### config.mk
export PLATFORM = ihp-sg13g2
export DESIGN_NAME = moore_seq_det
export DESIGN_NICKNAME = d
export VERILOG_FILES = /design/src/rtl/moore_seq_det.sv
export SDC_FILE = /design/constraint.sdc
export NUM_CORES = 1
export LEC_CHECK = 0
export ABC_AREA = 1
export BUFFER_PORTS_ARGS = -buffer_cell sg13g2_buf_4
export CAP_MARGIN = 5
export CORE_AREA = 35 35 98 101
export CTS_CLUSTER_SIZE = 6
export DETAILED_ROUTE_END_ITERATION = 10
export DIE_AREA = 0 0 133 136
export SYNTH_ARGS = -nofsm -noshare
export SYNTH_HDL_FRONTEND = slang
export SYNTH_SLANG_ARGS = --single-unit
### constraint.sdc
create_clock -name clk -period 0.8 [get_ports clk]
set_clock_uncertainty 0.1 [all_clocks]
set_input_delay 0.04 -clock clk [delete_from_list [all_inputs] [get_ports clk]]
set_output_delay 0.04 -clock clk [all_outputs]
set_load 0.05 [all_outputs]
### src/rtl/moore_seq_det.sv
// Moore FSM that scans a serial bit stream for the pattern 0-1-1-0.
// Overlapping matches are recognised: the trailing "0" or "01" of a match
// is reused as the prefix of the next one. data_out is a pure decode of
// the state register, so data_in never reaches it combinationally.
module moore_seq_det (
  input  logic clk,
  input  logic rst,
  input  logic data_in,
  output logic data_out
);

  // State encoding: each code names the longest useful prefix seen so far.
  localparam logic [2:0] S0 = 3'd0;  // no useful prefix
  localparam logic [2:0] S1 = 3'd1;  // "0"
  localparam logic [2:0] S2 = 3'd2;  // "01"
  localparam logic [2:0] S3 = 3'd3;  // "011"
  localparam logic [2:0] S4 = 3'd4;  // "0110" -> match

  logic [2:0] state_q;
  logic [2:0] state_d;

  // Next-state logic; codes 5..7 are unreachable and recover to S0.
  always_comb begin
    state_d = S0;
    case (state_q)
      S0:      state_d = data_in ? S0 : S1;
      S1:      state_d = data_in ? S2 : S1;
      S2:      state_d = data_in ? S3 : S1;
      S3:      state_d = data_in ? S0 : S4;
      // After a match, the final 0 starts a new prefix: "0" or "01".
      S4:      state_d = data_in ? S2 : S1;
      default: state_d = S0;
    endcase
  end

  // State register with synchronous reset taking priority over every transition.
  always_ff @(posedge clk) begin
    if (rst) state_q <= S0;
    else     state_q <= state_d;
  end

  // Moore output: high only while sitting in the match state.
  always_comb begin
    data_out = (state_q == S4);
  end

endmodule

**Word-level counts from Yosys, hierarchy flattened**

Cells that the tools add are included.

- Shifts and indexed selects: 0
- Add/sub/neg operators: 0
- Div/mod/pow operators: 0
- Eq/ne operators: 4
- Mux-type cells: 5
- Reductions and logical operators: 2
- Order comparisons: 0
- Multiply operators: 0
- Bitwise gates (word level): 0

Operators by type and width:

| cell | number |
|---|---|
| 3-bit one-hot mux with 4 select lines | 1 |
| 3-bit by 2-bit equality test with 1-bit output (second input constant) | 2 |
| 2-bit two-way mux | 2 |
| 3-bit by 1-bit equality test with 1-bit output (second input constant) | 1 |
| 3-bit equality test (second input constant) | 1 |
| 3-bit zero test | 1 |
| 3-bit two-way mux | 1 |
| 2-bit OR reduction | 1 |
| 1-bit two-way mux | 1 |

- Memory bits (read-only): 0
- Flip-flop bits (word level): 3
- Input bits: 3
- Output and inout bits: 1
- Word-level logic and storage cells: 12
- RAM bits: 0
- Latch bits: 0
- Memories: 0

**Logic depth before layout (Yosys ltp)**

Gate-level depths: netlist of the first run.

- Depth after elaboration: 3
- Mapped depth: 5

**Least setup slack after synthesis of the first run**

No wires, ideal clock.

- Kind: register to output
- From: register state_q[0]
- To: output data_out
- Data arrival time: 0.612 ns
- Slack: 0.048 ns
- Stages on the path, launching flop included: 4
- Data required time: 0.660 ns
- Cells stage by stage: dfrbpq_1 > inv_4 > nand2_2 > nor2_1

- Word-level cells in the longest chain between the ends: 1

RTL lines:

| what | RTL line | RTL |
|---|---|---|
| from (decl) | 19 | `logic [2:0] state_q;` |
| from (signal assigned) | 39 | `else state_q <= state_d;` |
| 3-bit equality test | 44 | `data_out = (state_q == S4);` |
| to (decl) | 9 | `output logic data_out` |

No other way between the ends.

==> out/metrics.csv, run 1 <==
stage;metric;value;unit
worst_setup_path;worst-path maximum fanout;2;
timing;Slew HR;0.954;
pwr;Power Total;0.374;mW
worst_setup_path;Worst path slowest cell;dlygate4sd3_1;
timing;Fmax achieved;1330;MHz
die;die extent in x;133;um
layout;Largest Register;state_q;
layout;register area;151;um^2
global_routing;largest net degree at the start of global routing;5;
route;DR DRC count;0;
global_routing;Overflow after GRT;0;
placed_design;Final HPWL DP;496;um
pwr;Gate power share;0.090;
die;total core area;3800;um^2
global_routing;vias in the first global route;159;
placed_design;Cells after DPL;25;
timing;Worst Tran Pin Value;114;ps
route;Routed WL per cell;18.4;um
placed_design;Buffers on Ports;3;
placed_design;GP Congestion;0.470;
pwr;switching part of the total;0.179;
global_routing;first-pass GRT wire length;871;um
layout;Layout Area Growth over Synthesis;45.6;%
worst_setup_path;crit-path cells;dlygate4sd3_1 -> buf_4 -> a21oi_2 -> nand2_2 -> nor2_2;
synth;commonest cells in the netlist;nand2_1, dfrbpq_1, nand2_2;
synth;Post-Synthesis Cells;20;
timing;Final setup violation count;0;
route;wl on Metal2;196;um
route;via count;146;
layout;max reg flops;3;
clock_network;CTS Root Buffer Type;buf_2;
die;cell row count;16;
global_routing;initial antenna violation count;0;
layout;multi-input logic area;129;um^2
clock_network;latest clock arrival within the worst-skew pair;140;ps
die;Die Ht;136;um
worst_setup_path;Setup crit end kind;register;
clock_network;total CTS buffers;3;
pwr;Pleak;209;nW
layout;antenna cells;0;
layout;share of cells above drive strength 1;0.548;
timing;RSZ-0062 raised after global routing;no;
synth;sequential area share after synthesis;0.479;
route;Metal3 WL;373;um
job;max_cap viols;0;
synth;Netlist Area Pre-Place;307;um^2
route;Post-Route WL;570;um
worst_setup_path;Arr. time, crit path;670;ps
layout;Final #Nets;35;
clock_network;htree depth;1;
timing;setup TNS;0;ps
route;Final ANT Viol Nets;0;
global_routing;total track usage;0.00581;
timing;Period minus WS final;751;ps
clock_network;clock tree buffer depth;2;
pwr;Clk pwr share;0.333;
route;Initial DRT Pass Iterations;2;
die;# Taps;0;
clock_network;register clock-pin slew on the reported worst setup and hold paths;30;ps
timing;Max Slew Vio Count;0;
die;io pins;4;
synth;synthesized flop and latch total;3;
pwr;NetSw;0.0671;mW
worst_setup_path;CP peak stage delay;370;ps
clock_network;CTS tree;built;
synth;Synth warnings;1;
clock_network;Post-CTS Setup Inserts;0;
synth;post-synth cell types;11;
layout;Filler Cells Inserted;302;
synth;Yosys top cell by area;dfrbpq_1;
pwr;peak supply drop;2010;uV
route;Via density;4.71;
die;die area;18100;um^2
synth;Most used DFF post-synth;dfrbpq_1;
synth;top cells by area, synth;dfrbpq_1, nand2_2, nand2_1;
worst_setup_path;crit start category;primary input;
pwr;internal power;0.307;mW
timing;max-fanout violation count;0;
route;Highest Signal Layer;Metal3;
pwr;Flop pwr share;0.577;
timing;Fin. Hold Viols;0;
layout;Util after Layout;0.117;
layout;Top Registers;state_q x3;
synth;Yosys top cell area share;0.479;
route;Starting DRT DRC Count;1;
synth;count leader, synth;nand2_1;
route;Metal4 WL;0;um
layout;Post-Layout Cell Count;31;
pwr;pwr dens;838;nW/um^2
worst_setup_path;WS Path Type;in -> reg;
worst_setup_path;Critical Path RT;720;ps
clock_network;Sink Count;3;
timing;final period utilization;0.938;
status;status;complete, no violations;
synth;Post-Syn Area per Cell;15.3;um^2
worst_hold_path;Hold WC Path Type;reg -> reg;
die;Starting Density;0.0806;
[worst paths after layout]
kind	from	to	slack, ps	cells past startpoint
setup / recovery	rst	state_q[1]	50	5
hold / removal	state_q[2]	state_q[2]	190	1
setup reg to reg	state_q[0]	state_q[1]	140	5
hold reg to reg	state_q[2]	state_q[2]	190	1
[area by class of cell]
type / count / share of cell area
clock buffer: 3 / 0.0610
clock inverter: 1 / 0.0122
inverter: 3 / 0.0610
multi-input combinational: 13 / 0.289
sequential: 3 / 0.337
tie: 3 / 0.0488
timing repair buffer: 5 / 0.191
[through the flow]
step	setup WS [ps]	area, um^2	hold WS, ps
after floorplan	47.6	321	-0.598
after global placement	144	365	92.0
after detailed placement	126	365	90.4
after CTS	13.3	443	192
after global routing	16.4	446	202
final	49.4	446	186
[logic make-up after synthesis]
group           share of synthesized area
buf+inv                            0.0888
simple gates                        0.361
flops                               0.479
other cells                        0.0237
compound gates                     0.0473
[what timing repair did]
action,in CTS,in global routing
endpoints found under the hold margin,3,0
setup endpoints to repair,1,1
gates resized for setup,3,1
hold buffers,2,0
[power groups by stage]
stage | logic (mW) | clock network (mW) | registers [mW]
after floorplan | 0.0171 | 0 | 0.215
after global routing | 0.0357 | 0.146 | 0.216
final | 0.0335 | 0.125 | 0.216
after CTS | 0.0332 | 0.130 | 0.216
after global placement | 0.0257 | 0 | 0.215
after detailed placement | 0.0265 | 0 | 0.216
[per-layer routing]
metal / GRT usage / up-vias
Metal1: - / 83
Metal2: 0.00786 / 63
Metal3: 0.0145 / 0
Metal4: 0 / 0
Metal5: 0 / -
[critical path, delay by kind of cell]
kind                   cells  cell delay, ps
buffers and inverters      2             450
and+or+nand+nor            2             120
AOI/OAI and AO/OA          1              60
[cell usage in the layout, fill, tap and decap left out]
cell | Yosys | layout
inv_4 | 2 | 2
buf_2 | 0 | 3
inv_1 | 1 | 2
a21oi_2 | 1 | 1
dfrbpq_1 | 3 | 1
dfrbpq_2 | 0 | 2
buf_4 | 0 | 2
nor2_2 | 1 | 2
buf_8 | 0 | 1
nand2_1 | 4 | 4
nor4_1 | 1 | 1
dlygate4sd3_1 | 0 | 2
nand2_2 | 3 | 3
nor2_1 | 2 | 1
tiehi | 1 | 3
nor2b_2 | 1 | 1
Note: power is estimated with default switching activity, not from simulation.
==> run 2, diff against run 1 <==
Settings changed: CTS_BUF_LIST set to sg13g2_buf_16.
==> run 2 against run 1 <==
Against the previous run: hold slack got worse by 3.0 ps; wire length increased by 3.2%; non-clock buffer count unchanged; fmax decreased by 3.0%; clock power increased to 5.2 times the previous value; sequential cell count unchanged; first-iteration DRC count decreased by 100%; final area increased by 24%; combinational power about the same; die area unchanged; count of clock-buffer cells in the layout unchanged.
==> out/metrics.csv, run 2 (synthesis gave the netlist of run 1 again) <==
stage;metric;value;unit
job;max_cap viols;0;
layout;max reg flops;3;
route;Post-Route WL;588;um
worst_setup_path;FF-to-FF Start;state_q[0];
clock_network;clock tree buffer depth;2;
die;# Taps;0;
worst_setup_path;crit start category;primary input;
timing;setup TNS;0;ps
global_routing;first-pass GRT wire length;907;um
pwr;internal power;0.775;mW
route;Initial DRT Pass Iterations;1;
global_routing;largest net degree at the start of global routing;5;
global_routing;initial antenna violation count;0;
worst_setup_path;worst-path maximum fanout;2;
status;status;complete, no violations;
placed_design;GP Congestion;0.470;
layout;Post-Layout Cell Count;31;
clock_network;Sink Count;3;
layout;Design Area, Final;552;um^2
placed_design;Buffers on Ports;3;
global_routing;Overflow after GRT;0;
worst_setup_path;Setup crit end kind;register;
pwr;pwr dens;1620;nW/um^2
timing;Worst Tran Pin Value;114;ps
clock_network;CTS Root Buffer Type;buf_16;
placed_design;Cells after DPL;25;
worst_setup_path;R2R Setup Slk;120;ps
clock_network;register clock-pin slew on the reported worst setup and hold paths;20;ps
layout;leading cell type in the layout, fill and taps excluded;nand2_1;
worst_setup_path;FF-to-FF path depth;5;
layout;Largest Register;state_q;
global_routing;total track usage;0.00636;
route;Metal3 WL;373;um
route;Metal4 WL;0;um
route;Starting DRT DRC Count;0;
layout;share of cells above drive strength 1;0.484;
layout;commonest non-fill, non-tap cells in the layout;nand2_1, nand2_2, buf_16, dfrbpq_1, tiehi;
timing;Period minus WS final;774;ps
placed_design;Final HPWL DP;496;um
pwr;NetSw;0.120;mW
layout;Filler Cells Inserted;291;
worst_setup_path;Critical Path RT;700;ps
pwr;peak supply drop;12200;uV
global_routing;vias in the first global route;158;
die;Starting Density;0.0806;
die;total core area;3800;um^2
worst_setup_path;WS Path Type;in -> reg;
die;io pins;4;
layout;Top Registers;state_q x3;
layout;register area;147;um^2
timing;final period utilization;0.968;
layout;multi-input logic area;129;um^2
worst_hold_path;Hold WC Path Type;reg -> reg;
timing;Max Slew Vio Count;0;
pwr;Gate power share;0.037;
timing;Fmax achieved;1290;MHz
clock_network;CTS tree;built;
layout;antenna cells;0;
timing;max-fanout violation count;0;
layout;Layout Area Growth over Synthesis;79.9;%
placed_design;Area after DPL;365;um^2
die;die area;18100;um^2
worst_setup_path;worst r2r dst;state_q[1];
pwr;switching part of the total;0.134;
timing;RSZ-0062 raised after global routing;no;
route;Routed WL per cell;19.0;um
timing;Fin. Hold Viols;0;
pwr;Clk pwr share;0.723;
pwr;Pleak;207;nW
clock_network;Post-CTS Setup Inserts;0;
die;Die Ht;136;um
worst_setup_path;CP startpoint;rst;
worst_setup_path;Arr. time, crit path;670;ps
timing;Hold Slack;183;ps
die;die extent in x;133;um
clock_network;latest clock arrival within the worst-skew pair;120;ps
layout;Util after Layout;0.145;
route;wl on Metal2;214;um
layout;Final #Nets;35;
route;via count;151;
pwr;Flop pwr share;0.240;
route;Via density;4.87;
clock_network;total CTS buffers;3;
route;Final ANT Viol Nets;0;
route;DR DRC count;0;
worst_setup_path;Critical Path End;state_q[1];
timing;Final setup violation count;0;
clock_network;htree depth;1;
die;cell row count;16;
timing;Slew HR;0.955;
## run 2: final cells by class
class / instances / area share
Tie cell: 3 / 0.0395
Clock buffer: 3 / 0.247
Sequential cell: 3 / 0.266
Multi-Input combinational cell: 13 / 0.234
Timing Repair Buffer: 5 / 0.155
Clock inverter: 1 / 0.00987
Inverter: 3 / 0.0493
## run 2: what timing repair did
action                                  in CTS  in global routing
gates resized for setup                      0                  2
hold endpoints to repair                     2                  0
hold buffers                                 2                  0
endpoints found under the setup margin       0                  1
## run 2: routing by layer
layer   vias to the layer above  part of all wire  GRT usage
Metal5                        -                 0          0
Metal2                       67              0.36    0.00963
Metal4                        0                 0          0
Metal1                       84                 -          -
Metal3                        0              0.63     0.0150
## run 2: critical path: stages
cell           delay, ps
dlygate4sd3_1        360
buf_4                 80
a21oi_2               60
nand2_2               70
nor2_2                50
## run 2: per-stage QoR
| stage | power, mW | worst slack, ps |
|---|---|---|
| floorplan | 0.232 | 47.6 |
| global placement | 0.241 | 144 |
| detailed placement | 0.242 | 126 |
| CTS | 0.903 | 20.7 |
| global route | 0.924 | 11.6 |
| finish | 0.895 | 25.9 |
## run 2: worst min-delay path by stage
stage / startpoint / endpoint / slack, ps / cells past startpoint
after CTS: state_q[2] / state_q[2] / 190 / 1
after detailed placement: rst / state_q[2] / 90 / 2
after global placement: rst / state_q[2] / 90 / 2
after global routing: state_q[2] / state_q[2] / 200 / 1
final: state_q[2] / state_q[2] / 180 / 1
after floorplan: data_in / state_q[2] / -0.6 / 1
## run 2: power groups by stage
stage | logic, mW | registers [mW] | clock network, mW
CTS | 0.0330 | 0.214 | 0.655
floorplan | 0.0171 | 0.215 | 0
global route | 0.0357 | 0.215 | 0.673
detailed placement | 0.0265 | 0.216 | 0
global placement | 0.0257 | 0.215 | 0
finish | 0.0334 | 0.215 | 0.647
==> run 3, diff against run 2 <==
Settings changed: CORE_AREA 35 35 98 101 to 24 24 87 90, DIE_AREA 0 0 133 136 to 0 0 111 114.
==> run 3 against run 2 <==
Against the previous run: sequential power barely moved; non-clock buffer count fell by 1; global-route usage rose by 0.32 points; core utilization fell by 0.095 points; critical endpoint is now state_q[2]; largest cell class unchanged; highest routed layer unchanged.
==> out/metrics.csv, run 3 (synthesis gave the netlist of run 1 again) <==
stage;metric;value;unit
route;Metal4 WL;0;um
pwr;peak supply drop;5410;uV
die;Starting Density;0.0806;
worst_setup_path;WP buf/inv;2;
clock_network;clock tree buffer depth;2;
global_routing;vias in the first global route;178;
route;Initial DRT Pass Iterations;2;
timing;Final setup violation count;0;
layout;commonest non-fill, non-tap cells in the layout;nand2_1, nand2_2, buf_16, tiehi;
worst_hold_path;Hold WC Path Type;in -> reg;
placed_design;Placement Setup Slack;117;ps
pwr;Pleak;206;nW
route;via count;135;
clock_network;htree depth;1;
clock_network;latest clock arrival within the worst-skew pair;120;ps
layout;antenna cells;0;
die;die area;12700;um^2
pwr;pwr dens;1630;nW/um^2
route;Final ANT Viol Nets;0;
die;cell row count;16;
timing;Fmax achieved;1350;MHz
route;Post-Route WL;609;um
route;Routed WL per cell;20.3;um
clock_network;CTS Root Buffer Type;buf_16;
route;Starting DRT DRC Count;3;
die;Die Ht;114;um
route;DR DRC count;0;
timing;Fin. Hold Viols;0;
global_routing;Overflow after GRT;0;
die;# Taps;0;
route;Metal3 WL;322;um
clock_network;register clock-pin slew on the reported worst setup and hold paths;20;ps
placed_design;Buffers on Ports;3;
global_routing;largest net degree at the start of global routing;5;
global_routing;first-pass GRT wire length;986;um
timing;setup TNS;0;ps
status;status;complete, no violations;
die;die extent in x;111;um
layout;Largest Register;state_q;
worst_setup_path;worst-path maximum fanout;3;
global_routing;initial antenna violation count;0;
timing;max-fanout violation count;0;
timing;Max Slew Vio Count;0;
placed_design;GP Congestion;0.467;
placed_design;Final HPWL DP;489;um
clock_network;total CTS buffers;3;
layout;max reg flops;3;
layout;Layout Area Growth over Synthesis;78.7;%
layout;Filler Cells Inserted;293;
worst_setup_path;top cell family by delay on the critical path;buffers and inverters;
clock_network;Post-CTS Setup Inserts;0;
timing;Period minus WS final;741;ps
timing;final period utilization;0.926;
global_routing;total track usage;0.00961;
worst_setup_path;CP peak stage delay;360;ps
die;total core area;3800;um^2
clock_network;CTS tree;built;
layout;leading cell type in the layout, fill and taps excluded;nand2_1;
job;max_cap viols;0;
timing;RSZ-0062 raised after global routing;no;
layout;Final #Nets;34;
layout;share of cells above drive strength 1;0.533;
layout;Top Registers;state_q x3;
timing;Final WS setup;59.0;ps
timing;Worst Tran Pin Value;120;ps
worst_setup_path;WS Path Type;in -> reg;
worst_setup_path;crit start category;primary input;
timing;Slew HR;0.952;
worst_setup_path;Critical Path RT;680;ps
worst_setup_path;Arr. time, crit path;620;ps
worst_setup_path;Worst path slowest cell;dlygate4sd3_1;
clock_network;Sink Count;3;
route;wl on Metal2;286;um
die;io pins;4;
route;Via density;4.50;
worst_setup_path;crit-path cells;dlygate4sd3_1 -> buf_4 -> nor4_2;
worst_setup_path;Setup crit end kind;register;
worst_setup_path;R2R Setup Slk;100;ps
[run 3: repair_timing]
item	CTS	global route
hold buffers	2	0
endpoints found under the setup margin	0	4
resized for setup	0	5
endpoints found under the hold margin	1	0
[run 3: layout make-up]
type                       instances  area, um^2  share of cell area
multi-input combinational         13         140               0.255
inverter                           3        27.2              0.0497
sequential                         3         149               0.272
clock inverter                     1        5.44             0.00993
tie                                3        21.8              0.0397
clock buffer                       3         136               0.248
timing repair buffer               4        68.9               0.126
[run 3: final timing paths]
check | startpoint | endpoint | depth (start not counted)
max reg2reg | state_q[0] | state_q[1] | 5
max | data_in | state_q[2] | 3
min reg2reg | state_q[2] | state_q[2] | 1
min | rst | state_q[2] | 2
[run 3: metrics by stage]
step | cell area [um^2] | total power, mW | util | hold slack [ps] | cells
after floorplan | 321 | 0.232 | - | -0.598 | 22
after CTS | 539 | 0.904 | 0.142 | 195 | 31
after global placement | 365 | 0.242 | 0.0959 | 91.0 | 25
final | 548 | 0.895 | 0.144 | 112 | 30
after global routing | 548 | 0.921 | 0.144 | 125 | 30
after detailed placement | 365 | 0.242 | 0.0959 | 90.9 | 25
[run 3: worst register-to-register path: stages (launching register included)]
cell      delay (ps)
dfrbpq_1         220
inv_4             40
nand2_2           60
nand2_2           40
nand2_2           70
nor2_2            60
[run 3: power breakdown]
| group | internal [mW] | total, mW | switching (mW) |
|---|---|---|---|
| clock network | 0.547 | 0.649 | 0.102 |
| registers | 0.210 | 0.216 | 0.00534 |
| logic | 0.0155 | 0.0300 | 0.0145 |
| total | 0.773 | 0.895 | 0.122 |
[run 3: layer usage]
| layer | GRT usage | up-vias | part of all wire |
|---|---|---|---|
| Metal1 | - | 79 | - |
| Metal2 | 0.0177 | 56 | 0.47 |
| Metal3 | 0.0202 | 0 | 0.53 |
| Metal4 | 0 | 0 | 0 |
| Metal5 | 0 | - | 0 |
